File: src/rtl/irq_pkg.sv
`default_nettype none
// ============================================================================
//  Module      : irq_pkg
//  Description : Shared definitions for the interrupt controller.
//                Holds the default source count, the derived index width,
//                the controller state encoding and the lost-event ceiling.
//  Revision    : 1.0  initial release
// ============================================================================
package irq_pkg;

    localparam int NUM_SRC_DEFAULT = 4;
    localparam int ID_W_DEFAULT    = $clog2(NUM_SRC_DEFAULT);

    localparam logic [7:0] LOST_MAX = 8'd255;

    // IDLE: nothing requested; REQ: ExtIRQ raised, waiting for the core's
    // acknowledge; SERV: core is in its handler, waiting for exception return.
    typedef enum logic [1:0] {
        ST_IDLE = 2'd0,
        ST_REQ  = 2'd1,
        ST_SERV = 2'd2
    } irq_state_t;

endpackage
`default_nettype wire

File: src/rtl/irq_prio_enc.sv
`default_nettype none
// ============================================================================
//  Module      : irq_prio_enc
//  Description : Combinational lowest-index priority encoder.
//  Ports       : i_req  - request vector (NUM_SRC bits)
//                o_idx  - index of the lowest set bit (0 when none set)
//                o_any  - high when any bit of i_req is set
//  Revision    : 1.0  initial release
// ============================================================================
module irq_prio_enc
    import irq_pkg::*;
#(
    parameter int NUM_SRC = NUM_SRC_DEFAULT,
    parameter int ID_W    = $clog2(NUM_SRC)
) (
    input  logic [NUM_SRC-1:0] i_req,
    output logic [ID_W-1:0]    o_idx,
    output logic               o_any
);

    // Scanning from the top down lets the lowest set bit overwrite last.
    always_comb begin
        o_idx = '0;
        for (int i = NUM_SRC - 1; i >= 0; i--) begin
            if (i_req[i]) begin
                o_idx = ID_W'(i);
            end
        end
    end

    assign o_any = |i_req;

endmodule
`default_nettype wire

File: src/rtl/irq_ctrl.sv
`default_nettype none
// ============================================================================
//  Module      : irq_ctrl
//  Description : Edge-triggered interrupt controller for a single core.
//                Rising edges on irq_src are latched into pending; the lowest
//                enabled pending source is presented to the core on ExtIRQ
//                with its index on irq_id. The core acknowledges (ExtlAck),
//                which clears that pending bit, and later returns (ERet).
//                Events arriving on an already-pending bit are counted in a
//                saturating lost-event counter.
//  Ports       : clk, reset (async, active low)
//                irq_src[NUM_SRC]       - peripheral request levels
//                mask_we, mask_wdata    - enable-mask write port
//                ExtlAck, ERet          - core handshake
//                ExtIRQ, irq_id         - request to the core
//                pending, mask          - status registers
//                lost_cnt[8]            - dropped-event counter
//  Config      : define IRQ_SYNC_EN to insert a 2-flop synchronizer on
//                irq_src (adds two cycles of event latency).
//  Revision    : 1.0  initial release
// ============================================================================
module irq_ctrl
    import irq_pkg::*;
#(
    parameter int NUM_SRC = NUM_SRC_DEFAULT,
    parameter int ID_W    = $clog2(NUM_SRC)
) (
    input  logic               clk,
    input  logic               reset,
    input  logic [NUM_SRC-1:0] irq_src,
    input  logic               mask_we,
    input  logic [NUM_SRC-1:0] mask_wdata,
    input  logic               ExtlAck,
    input  logic               ERet,
    output logic               ExtIRQ,
    output logic [ID_W-1:0]    irq_id,
    output logic [NUM_SRC-1:0] pending,
    output logic [NUM_SRC-1:0] mask,
    output logic [7:0]         lost_cnt
);

    logic [NUM_SRC-1:0] w_src;
    logic [NUM_SRC-1:0] r_src_q;
    logic [NUM_SRC-1:0] r_pending;
    logic [NUM_SRC-1:0] r_mask;
    logic [7:0]         r_lost_cnt;
    logic [ID_W-1:0]    r_irq_id;
    logic               r_ext_irq;
    irq_state_t         r_state;
    irq_state_t         w_state_nxt;

    logic [NUM_SRC-1:0] w_event;
    logic [NUM_SRC-1:0] w_clr;
    logic [NUM_SRC-1:0] w_pending_nxt;
    logic               w_drop_any;
    logic [ID_W-1:0]    w_low_idx;
    logic               w_any;

`ifdef IRQ_SYNC_EN
    logic [NUM_SRC-1:0] r_sync1;
    logic [NUM_SRC-1:0] r_sync2;

    always_ff @(posedge clk or negedge reset) begin
        if (!reset) begin
            r_sync1 <= '0;
            r_sync2 <= '0;
        end else begin
            r_sync1 <= irq_src;
            r_sync2 <= r_sync1;
        end
    end

    assign w_src = r_sync2;
`else
    assign w_src = irq_src;
`endif

    assign w_event = w_src & ~r_src_q;

    // The acknowledged source is cleared on the acknowledge edge, but a fresh
    // event on that same bit in that cycle re-sets it and is not a drop.
    assign w_clr         = (r_state == ST_REQ && ExtlAck) ? (NUM_SRC'(1) << r_irq_id) : '0;
    assign w_drop_any    = |(w_event & r_pending & ~w_clr);
    assign w_pending_nxt = (r_pending & ~w_clr) | w_event;

    irq_prio_enc #(
        .NUM_SRC (NUM_SRC),
        .ID_W    (ID_W)
    ) u_prio_enc (
        .i_req (r_pending & r_mask),
        .o_idx (w_low_idx),
        .o_any (w_any)
    );

    always_comb begin
        w_state_nxt = r_state;
        case (r_state)
            ST_IDLE: if (w_any)   w_state_nxt = ST_REQ;
            ST_REQ:  if (ExtlAck) w_state_nxt = ST_SERV;
            ST_SERV: if (ERet)    w_state_nxt = ST_IDLE;
            default:              w_state_nxt = ST_IDLE;
        endcase
    end

    always_ff @(posedge clk or negedge reset) begin
        if (!reset) begin
            r_state    <= ST_IDLE;
            r_ext_irq  <= 1'b0;
            r_irq_id   <= '0;
            r_src_q    <= '0;
            r_pending  <= '0;
            r_mask     <= '0;
            r_lost_cnt <= '0;
        end else begin
            r_state   <= w_state_nxt;
            // Decoded from the next state so ExtIRQ is a clean flop output.
            r_ext_irq <= (w_state_nxt == ST_REQ);
            r_src_q   <= w_src;
            r_pending <= w_pending_nxt;
            if (r_state == ST_IDLE && w_any) begin
                r_irq_id <= w_low_idx;
            end
            if (mask_we) begin
                r_mask <= mask_wdata;
            end
            if (w_drop_any && r_lost_cnt != LOST_MAX) begin
                r_lost_cnt <= r_lost_cnt + 8'd1;
            end
        end
    end

    assign ExtIRQ   = r_ext_irq;
    assign irq_id   = r_irq_id;
    assign pending  = r_pending;
    assign mask     = r_mask;
    assign lost_cnt = r_lost_cnt;

endmodule
`default_nettype wire
File: config.mk
export PLATFORM = ihp-sg13g2
export DESIGN_NAME = irq_ctrl
export DESIGN_NICKNAME = d
export VERILOG_FILES = /design/src/rtl/irq_pkg.sv /design/src/rtl/irq_prio_enc.sv /design/src/rtl/irq_ctrl.sv
export SDC_FILE = /design/constraint.sdc
export NUM_CORES = 1
export LEC_CHECK = 0
export CAP_MARGIN = 20
export CELL_PAD_IN_SITES_DETAIL_PLACEMENT = 1
export CELL_PAD_IN_SITES_GLOBAL_PLACEMENT = 1
export CORE_AREA = 24 24 87 90
export DETAILED_ROUTE_END_ITERATION = 10
export DIE_AREA = 0 0 111 114
export DONT_BUFFER_PORTS = 1
export MAX_ROUTING_LAYER = Metal4
export PLACE_DENSITY = 0.82
export SKIP_CTS_REPAIR_TIMING = 1
export SLEW_MARGIN = 25
export SYNTH_ARGS = -nofsm -noshare
export SYNTH_HDL_FRONTEND = slang
export SYNTH_SLANG_ARGS = --single-unit
File: constraint.sdc
create_clock -name clk -period 2.1 [get_ports clk]
set_input_delay 0 -clock clk [delete_from_list [all_inputs] [get_ports clk]]
set_output_delay 0 -clock clk [all_outputs]
set_load 0.02 [all_outputs]
==> metrics.csv, run 1 <==
stage,metric,value,unit
job,maxCapViolations,0,
sta,tightest_slew,0.647,ns
sta,fmax,710,MHz
min_path,hold_path_depth,2,
sta,finalSetupTns,0,ns
cells_and_area,area_growth,14.5,%
sta,fin_skew,0.00374,ns
synth,yosysMostFrequentCell,dfrbpq_1,
synth,synth_comb_area_leader,simple AND/OR/NAND/NOR gates,
die,rows,16,
clocking,cts_buffer_depth,2,
clocking,clk_pin_slew,0.06,ns
run_status,status,"complete, but fails checks",
synth,synthTopCellsByArea,"dfrbpq_1 (61%), mux2_1 (5.6%), xor2_1 (4.5%)",
critical_path,crit_path_end_kind,register,
critical_path,r2r_end,lost_cnt[6],
min_path,hold_end,pending[3],
synth,netlist_instances,96,
global_routing,grt_usage,5.79,%
route,num_vias,739,
route,wl,3750,um
synth,ys_types,24,
synth,syn_avg_cell_area,20.1,sq um
critical_path,crit-reg2reg-launch,r_state[0],
synth,synthSimpleGateAreaFrac,16.7,%
die,tapCellCount,0,
min_path,min_from,ExtlAck,
clocking,clk_latency,0.19,ns
global_routing,grt_pass1_wl,5610,um
cells_and_area,seqCellArea,0.00118,sq mm
route,drtAntennaViolNets,0,
critical_path,start_kind,register,
power_and_ir_drop,vdd_ir_drop_max,3.41,mV
sta,timing.final.ws_setup,0.691,ns
synth,syn_area,0.00193,sq mm
die,core_region_area,0.00380,sq mm
synth,synth_compound_area_share,10.2,%
die,die_h,114,um
cells_and_area,multi_input_area,717,sq um
critical_path,path_class,reg2reg,
global_routing,antenna_found_initial,0,
sta,slew_viol_final,0,
critical_path,cp_max_fo,7,
die,num_io_pins,32,
synth,synth_common_cells,"dfrbpq_1 (24), a21oi_1 (7), nand2_1 (7)",
run_status,violations,max-fanout violations,
route,drt_iter0_markers,39,
clocking,root_buffer,buf_2,
route,via_per_inst,6.43,
synth,synthMuxAreaShare,5.63,%
clocking,cts_tree,done,
sta,setup_viol,0,
route,firstDrtPassIters,3,
synth,yosys_warnings,1,
sta,rsz0062_at_grt,no,
synth,yosysTopAreaCell,dfrbpq_1,
clocking,clock_sinks,24,
global_routing,grt.overflow.total,0,
clocking,cts_htree_levels,2,
placement,globalplace.congestion,0.657,
sta,finalHoldViolCount,0,
synth,synth_xor_area_share,4.50,%
sta,finalCriticalPeriod,1.41,ns
synth,synth_seq_area_share,60.8,%
route,drc,0,
placement,post-place-ws,0.707,ns
power_and_ir_drop,power_density,642,mW/mm^2
global_routing,grt_pass1_vias,771,
critical_path,required,2.18,ns
synth,synth_top_flop_cell,dfrbpq_1,
die,dieArea,0.0127,sq mm
sta,relSlewSlack,74.2,%
clocking,cts_inserted_buffers,5,
power_and_ir_drop,p_leak,105,nW
synth,synth_top_area_share,60.8,%
global_routing,grt_max_degree,25,
min_path,hold_path.class,in2reg,
cells_and_area,antenna_cells,0,
synth,ys_ff_latch,24,
cells_and_area,fin_util,58.3,%
placement,placement.io_buffers,0,
placement,dpl.hpwl,2890,um
critical_path,r2r_cells,5,
sta,period_share,67.1,%
sta,drv_fanout,1,
critical_path,r2r_setup_slack,0.69,ns
critical_path,critPathArrivalTime,1.48,ns
route,wl_per_cell,32.6,um
die,fp.dieW,111,um
cells_and_area,final_layout_size_suffix_gt1_share,7.83,%
cells_and_area,fillers,221,
die,start_util,50.9,%
synth,synth.net_count,109,
cells_and_area,final_net_count,130,
layout make-up:
class                   instances  share of cell area (%)
inverters                       6                    1.47
clock buffers                   5                    2.05
multi-input cells              65                    32.4
flip-flops and latches         24                    53.1
repair buffers                 15                    11.1
stage by stage:
| step | std cells | hold WS [ns] | total power [mW] | instance area [sq um] |
|---|---|---|---|---|
| 3_3_place_gp | 95 | 0.0327 | 1.26 | 1930 |
| 6_report | 115 | 0.0327 | 1.42 | 2220 |
| 5_1_grt | 115 | 0.0270 | 1.51 | 2220 |
| 4_1_cts | 100 | -0.176 | 1.41 | 1970 |
| 3_5_place_dp | 95 | 0.0328 | 1.28 | 1930 |
| 2_1_floorplan | 96 | 0.0322 | 1.19 | 1930 |
critical path, stage by stage, from the launching register on:
cell      delay (ns)
dfrbpq_1        0.29
nor2b_2         0.18
nand4_1         0.19
a22oi_1         0.32
a21oi_2         0.15
mux2_1          0.16
sequential cells by signal, summed over array words and instances (netlist names):
| name | count |
|---|---|
| lost_cnt | 8 |
| r_src_q | 4 |
| pending | 4 |
| r_state | 2 |
| mask | 4 |
| irq_id | 2 |
cell families after synthesis:
family | after synthesis
AO/OA/AOI/OAI | 19
AND/OR/NAND/NOR | 34
buffers and inverters | 7
flip-flops | 24
XOR/XNOR | 6
multiplexers | 6
layer usage:
metal,share of wire (%),vias up,GRT usage [%],routed length [um]
Metal5,0,-,-,0
Metal2,54,341,9.99,2010
Metal1,-,392,-,-
Metal3,46,6,6.96,1710
Metal4,0.67,0,0,25
layout by cell type, fill, tap and decap left out:
| cell type | instances |
|---|---|
| dfrbpq_1 | 24 |
| dlygate4sd3_1 | 15 |
| a21oi_1 | 7 |
| nand2_1 | 7 |
| inv_1 | 6 |
| xor2_1 | 6 |
| mux2_1 | 6 |
| a22oi_1 | 5 |
| buf_2 | 5 |
| nand2b_1 | 4 |
| nand4_1 | 4 |
| o21ai_1 | 3 |
| a21o_1 | 3 |
| nand3_1 | 3 |
| nor2_1 | 3 |
| nor2b_1 | 2 |
| nor3_1 | 2 |
| and2_1 | 2 |
| and3_1 | 2 |
| or2_2 | 1 |
| nor2b_2 | 1 |
| nand3b_1 | 1 |
| or3_2 | 1 |
| or3_1 | 1 |
| a21oi_2 | 1 |
power by group:
| group | switching [mW] | internal (mW) |
|---|---|---|
| Combinational | 0.114 | 0.147 |
| Clock | 0.0848 | 0.0477 |
| Sequential | 0.212 | 0.817 |
| Total | 0.410 | 1.01 |
worst max-delay path by stage:
stage                          start           to  slack, ns
after global routing      r_state[0]  lost_cnt[3]       0.55
final                     r_state[0]  lost_cnt[6]       0.69
after global placement    r_state[0]  lost_cnt[6]       0.82
after detailed placement  r_state[0]  lost_cnt[3]       0.71
after floorplan           r_state[0]  lost_cnt[6]       0.98
after CTS                 r_state[0]  lost_cnt[6]       0.69
Power figures use the tool's default switching activity.
==> run 2, diff against run 1 <==
Settings changed: CORE_AREA 24 24 87 90 to not set, CORE_MARGIN set to 24, CORE_UTILIZATION set to 47, DIE_AREA 0 0 111 114 to not set, PLACE_DENSITY 0.82 to 0.78.
Clock period 2.1 ns to 1.3 ns, I/O delays scaled along.
==> run 2 against run 1 <==
Effect of this change:
- the flow still finishes with violations (max-fanout violations)
- total power up 65%
- non-clock buffer count up 10
- worst hold slack better by 0.065 ns
- largest power group unchanged
==> metrics.csv, run 2 (synthesized netlist as in run 1, its figures left out) <==
stage,metric,value,unit,change
sta,slew_viol_final,0,,unchanged
route,wl_per_cell,30.6,um,-6.1%
die,tapCellCount,0,,unchanged
die,start_util,50.1,%,-0.76 points
cells_and_area,final_net_count,140,,+7.7%
critical_path,crit-reg2reg-launch,r_state[0],,
sta,setup_viol,0,,unchanged
clocking,cts_tree,done,,
power_and_ir_drop,comb_power_share,24.6,%,+6.3 points
route,num_vias,778,,+5.3%
critical_path,crit_path_end_kind,register,,
cells_and_area,area_growth,18.8,%,
clocking,clk_pin_slew,0.07,ns,about the same
critical_path,path_class,reg2reg,,
placement,globalplace.congestion,0.639,,-2.7%
die,core_region_area,0.00386,sq mm,+1.5%
critical_path,r2r_setup_slack,0.11,ns,-0.58 ns
power_and_ir_drop,p_int,1.67,mW,+65%
die,die_h,112,um,-1.6%
die,rows,16,,unchanged
min_path,min_from,ExtlAck,,
cells_and_area,antenna_cells,0,,unchanged
cells_and_area,largest_reg_flops,8,,unchanged
clocking,root_buffer,buf_2,,
run_status,status,"complete, but fails checks",,
cells_and_area,seqCellArea,0.00118,sq mm,unchanged
power_and_ir_drop,finalPower,2.35,mW,+65%
placement,dpl.hpwl,2930,um,+1.4%
sta,tightest_slew,0.643,ns,-0.00434 ns
global_routing,grt_usage,5.97,%,+0.18 points
clocking,cts_htree_levels,2,,unchanged
cells_and_area,final_layout_size_suffix_gt1_share,8.80,%,+0.97 points
route,wl_metal3,1730,um,+0.94%
route,wl_metal2,2060,um,+2.5%
power_and_ir_drop,switchingPower,679,uW,+66%
global_routing,grt_pass1_wl,5720,um,+2.1%
power_and_ir_drop,swShare,28.9,%,+0.11 points
route,drtAntennaViolNets,0,,unchanged
cells_and_area,final_common_cell,dfrbpq_1,,
route,drc,0,,unchanged
global_routing,grt.overflow.total,0,,unchanged
clocking,clock_sinks,24,,unchanged
min_path,hold_end,pending[3],,
cells_and_area,fin_util,59.5,%,+1.2 points
critical_path,critPathArrivalTime,1.27,ns,-0.21 ns
global_routing,antenna_found_initial,0,,unchanged
sta,whs,0.0978,ns,+0.0651 ns
critical_path,start_kind,register,,
clocking,cts_buffer_depth,2,,unchanged
die,num_io_pins,32,,unchanged
power_and_ir_drop,power_density,1020,mW/mm^2,+59%
sta,rsz0062_at_grt,no,,
global_routing,grt_pass1_vias,813,,+5.4%
power_and_ir_drop,p_seq_share,66.1,%,-6.2 points
route,via_per_inst,6.22,,-3.1%
route,drt_iter0_markers,34,,-13%
cells_and_area,multi_input_area,717,sq um,unchanged
power_and_ir_drop,clockPowerShare,9.3,%,about the same
route,wl,3820,um,+2.0%
placement,post-place-ws,0.0723,ns,-0.634 ns
global_routing,grt_max_degree,25,,unchanged
job,maxCapViolations,0,,unchanged
power_and_ir_drop,vdd_ir_drop_max,7.84,mV,+130%
sta,relSlewSlack,74.4,%,+0.17 points
die,fp.dieW,112,um,+1.0%
route,firstDrtPassIters,4,,+1
power_and_ir_drop,p_leak,101,nW,-3.2%
sta,timing.final.ws_setup,0.111,ns,-0.581 ns
cells_and_area,fillers,236,,+6.8%
min_path,hold_path_depth,3,,+1
critical_path,required,1.38,ns,-0.80 ns
clocking,clk_latency,0.19,ns,about the same
critical_path,r2r_cells,6,,+1
min_path,hold_path.class,in2reg,,
sta,period_share,91.5,%,+24 points
clocking,cts_inserted_buffers,5,,unchanged
sta,fmax,841,MHz,+18%
sta,fin_skew,0.00524,ns,+0.00150 ns
sta,finalHoldViolCount,0,,unchanged
critical_path,cp_max_fo,7,,unchanged
cells_and_area,final_cell_mix,"dfrbpq_1 (24), dlygate4sd3_1 (15), buf_1 (8), a21oi_1 (7), nand2_1 (7)",,
die,dieArea,0.0126,sq mm,-0.60%
run_status,violations,max-fanout violations,,
sta,finalCriticalPeriod,1.19,ns,-0.219 ns
sta,finalSetupTns,0,ns,unchanged
placement,placement.io_buffers,0,,unchanged
critical_path,r2r_end,lost_cnt[6],,
sta,drv_fanout,1,,unchanged
route,metal4_length,34,um,+36%
==> run 2: cell count changes in the layout (fill, tap and decap cells not counted), sizes merged <==
cell	delta
buf	+10
==> run 2: power by group through the flow <==
| stage | Clock (mW) | Sequential [mW] | Combinational (mW) |
|---|---|---|---|
| after global routing | 0.256 | 1.59 | 0.644 |
| final | 0.218 | 1.55 | 0.579 |
| after floorplan | 0 | 1.60 | 0.324 |
| after global placement | 0 | 1.57 | 0.508 |
| after detailed placement | 0 | 1.58 | 0.532 |
| after CTS | 0.229 | 1.57 | 0.537 |
==> run 2: layout make-up <==
cell class / count / area share (%)
multi-input cells: 65 / 31.2
clock buffers: 5 / 1.97
repair buffers: 25 / 14.2
flip-flops and latches: 24 / 51.2
inverters: 6 / 1.42
==> run 2: worst max path at each step <==
stage / start / end / slack (ns) / depth (start not counted)
2_1_floorplan: r_state[0] / lost_cnt[6] / 0.18 / 5
3_3_place_gp: lost_cnt[2] / lost_cnt[5] / 0.11 / 5
3_5_place_dp: lost_cnt[2] / lost_cnt[2] / 0.07 / 5
4_1_cts: lost_cnt[2] / lost_cnt[5] / 0.05 / 5
5_1_grt: r_state[0] / lost_cnt[6] / 0.02 / 6
6_report: r_state[0] / lost_cnt[6] / 0.11 / 6
==> run 2: metal layers <==
| layer | global-route usage, % | share of wire, % |
|---|---|---|
| Metal5 | - | 0 |
| Metal4 | 0 | 0.89 |
| Metal3 | 7.10 | 45 |
| Metal2 | 10.5 | 54 |
==> run 2: per-stage QoR <==
| step | cell area, sq um | std cells |
|---|---|---|
| CTS | 2020 | 107 |
| global route | 2300 | 125 |
| detailed placement | 1980 | 102 |
| finish | 2300 | 125 |
| floorplan | 1930 | 96 |
| global placement | 1980 | 102 |
==> run 2: critical path: stages, from the launching register on <==
cell and delay (ns):
dfrbpq_1 0.24, nand3b_1 0.15, or3_1 0.19, a22oi_1 0.09
buf_1 0.17, a21oi_2 0.09, mux2_1 0.14
==> run 3, diff against run 2 <==
Settings changed: CAP_MARGIN 20 to not set, CORE_UTILIZATION 47 to 40, MAX_ROUTING_LAYER Metal4 to not set, PLACE_DENSITY 0.78 to 0.68.
==> run 3 against run 2 <==
Effect of this change:
- the run still ends with max-fanout violations unresolved
- non-clock buffer count grew 2
- worst hold slack lost 0.016 ns
- utilization shrank 7.4 points
- count of clock-buffer cells in the layout is the same
- register-to-register slack gained 0.02 ns
- critical path type unchanged
- clock skew is essentially flat
- maximum frequency grew 1.3%
- total power grew 1.4%
- final cell count grew 1.6%
==> metrics.csv, run 3 (synthesized netlist as in run 1, its figures left out) <==
stage,metric,value,unit,change
run_status,status,"complete, but fails checks",,
run_status,violations,max-fanout violations,,
global_routing,grt.overflow.total,0,,unchanged
global_routing,grt_pass1_wl,5890,um,+2.9%
power_and_ir_drop,swShare,29.6,%,+0.64 points
global_routing,groute.layer.metal2.usage,9.97,%,-0.49 points
global_routing,use_metal4,0,%,unchanged
sta,finalHoldViolCount,0,,unchanged
die,start_util,43.5,%,-6.5 points
global_routing,grt_pass1_vias,795,,-2.2%
critical_path,r2r_cells,6,,unchanged
cells_and_area,final_cell_mix,"dfrbpq_1 (24), dlygate4sd3_1 (15), buf_1 (9)",,
critical_path,cp_max_fo,7,,unchanged
die,fp.dieW,118,um,+4.8%
cells_and_area,area_growth,19.6,%,
route,drtAntennaViolNets,0,,unchanged
die,tapCellCount,0,,unchanged
cells_and_area,final_net_count,142,,+1.4%
sta,fin_skew,0.00505,ns,-0.000189 ns
route,num_vias,779,,+0.13%
sta,whs,0.0818,ns,-0.0160 ns
global_routing,grt_max_degree,25,,unchanged
die,die_h,118,um,+4.8%
critical_path,critPathArrivalTime,1.26,ns,about the same
die,core_region_area,0.00444,sq mm,+15%
global_routing,antenna_found_initial,0,,unchanged
cells_and_area,largest_reg_flops,8,,unchanged
route,firstDrtPassIters,3,,-1
sta,fmax,852,MHz,+1.3%
global_routing,grt_usage,4.06,%,-1.9 points
sta,finalCriticalPeriod,1.17,ns,-0.0157 ns
power_and_ir_drop,p_seq_share,64.4,%,-1.7 points
sta,period_share,90.3,%,-1.2 points
sta,finalSetupTns,0,ns,unchanged
clocking,cts_tree,done,,
sta,drv_fanout,1,,unchanged
critical_path,start_kind,register,,
critical_path,crit_path_end_kind,register,,
clocking,root_buffer,buf_2,,
placement,placement.io_buffers,0,,unchanged
cells_and_area,final_cell_count_no_fill,127,,+1.6%
power_and_ir_drop,p_int,1.68,mW,+0.49%
min_path,hold_path_depth,3,,unchanged
critical_path,path_class,reg2reg,,
route,drc,0,,unchanged
route,drt_iter0_markers,46,,+35%
placement,globalplace.congestion,0.516,,-19%
global_routing,grt-busiest-layer,Metal2,,
clocking,cts_htree_levels,2,,unchanged
route,wl,4050,um,+5.8%
die,num_io_pins,32,,unchanged
sta,rsz0062_at_grt,no,,
power_and_ir_drop,comb_power_share,25.9,%,+1.3 points
cells_and_area,final_layout_size_suffix_gt1_share,9.45,%,+0.65 points
power_and_ir_drop,power_density,1030,mW/mm^2,+0.70%
critical_path,required,1.39,ns,about the same
power_and_ir_drop,clockPowerShare,9.7,%,+0.4 points
die,dieArea,0.0138,sq mm,+9.8%
route,wl_per_cell,31.9,um,+4.1%
clocking,cts_buffer_depth,2,,unchanged
clocking,clk_pin_slew,0.07,ns,about the same
global_routing,use_metal3,6.66,%,-0.45 points
placement,dpl.hpwl,2980,um,+1.9%
sta,tightest_slew,0.651,ns,+0.00776 ns
sta,setup_viol,0,,unchanged
clocking,clk_latency,0.20,ns,about the same
die,rows,17,,+1
cells_and_area,final_common_cell,dfrbpq_1,,
power_and_ir_drop,p_leak,138,nW,+36%
cells_and_area,fin_util,52.1,%,-7.4 points
sta,relSlewSlack,74.1,%,-0.31 points
job,maxCapViolations,0,,unchanged
cells_and_area,antenna_cells,0,,unchanged
min_path,hold_path.class,in2reg,,
clocking,clock_sinks,24,,unchanged
placement,dp.cells,104,,+2.0%
power_and_ir_drop,switchingPower,704,uW,+3.7%
power_and_ir_drop,vdd_ir_drop_max,4.99,mV,-36%
sta,slew_viol_final,0,,unchanged
route,via_per_inst,6.13,,-1.4%
clocking,cts_inserted_buffers,5,,unchanged
==> run 3: cell types whose count changed in the layout (fill, tap and decap cells not counted) <==
cell and delta:
buf_1 +1, buf_2 +1
==> run 3: routing by layer <==
metal   vias up  routed length (um)  share of wire, %
Metal5        -                   0                 0
Metal4        0                  19              0.47
Metal3        4                1820                45
Metal2      359                2200                54
Metal1      416                   -                 -
==> run 3: critical path, cell delays in order, from the launching register on <==
cell	delay, ns
dfrbpq_1	0.24
nand3b_1	0.17
or3_2	0.21
a22oi_1	0.08
buf_2	0.14
a21oi_2	0.08
mux2_1	0.13
==> run 3: area by class of cell <==
type,count,area (sq um)
Clock buffer,5,45.4
Fill cell,278,2130
Inverter,6,32.7
Multi-Input combinational cell,65,717
Sequential cell,24,1180
Timing Repair Buffer,27,343
==> run 3: per-stage QoR <==
stage / area [sq um] / worst slack (ns) / power (mW)
floorplan: 1930 / 0.179 / 1.92
global placement: 1990 / 0.0966 / 2.09
detailed placement: 1990 / 0.0235 / 2.13
CTS: 2040 / 0.000252 / 2.35
global route: 2310 / 0.0516 / 2.53
finish: 2310 / 0.126 / 2.38
==> run 3: power groups by stage <==
stage	Combinational [mW]	Clock [mW]	Sequential, mW
floorplan	0.324	0	1.60
global placement	0.547	0	1.54
detailed placement	0.570	0	1.56
CTS	0.573	0.238	1.54
global route	0.690	0.271	1.56
finish	0.616	0.231	1.53
==> run 3: final timing paths <==
path                       startpoint          end  slack [ns]
setup / recovery           r_state[0]  lost_cnt[6]        0.13
hold / removal                ExtlAck   pending[3]        0.08
setup reg to reg           r_state[0]  lost_cnt[6]        0.13
hold reg to reg            r_src_q[0]   pending[0]        0.30
max in group asynchronous       reset  lost_cnt[4]        0.41
min in group asynchronous       reset   r_state[1]        0.86
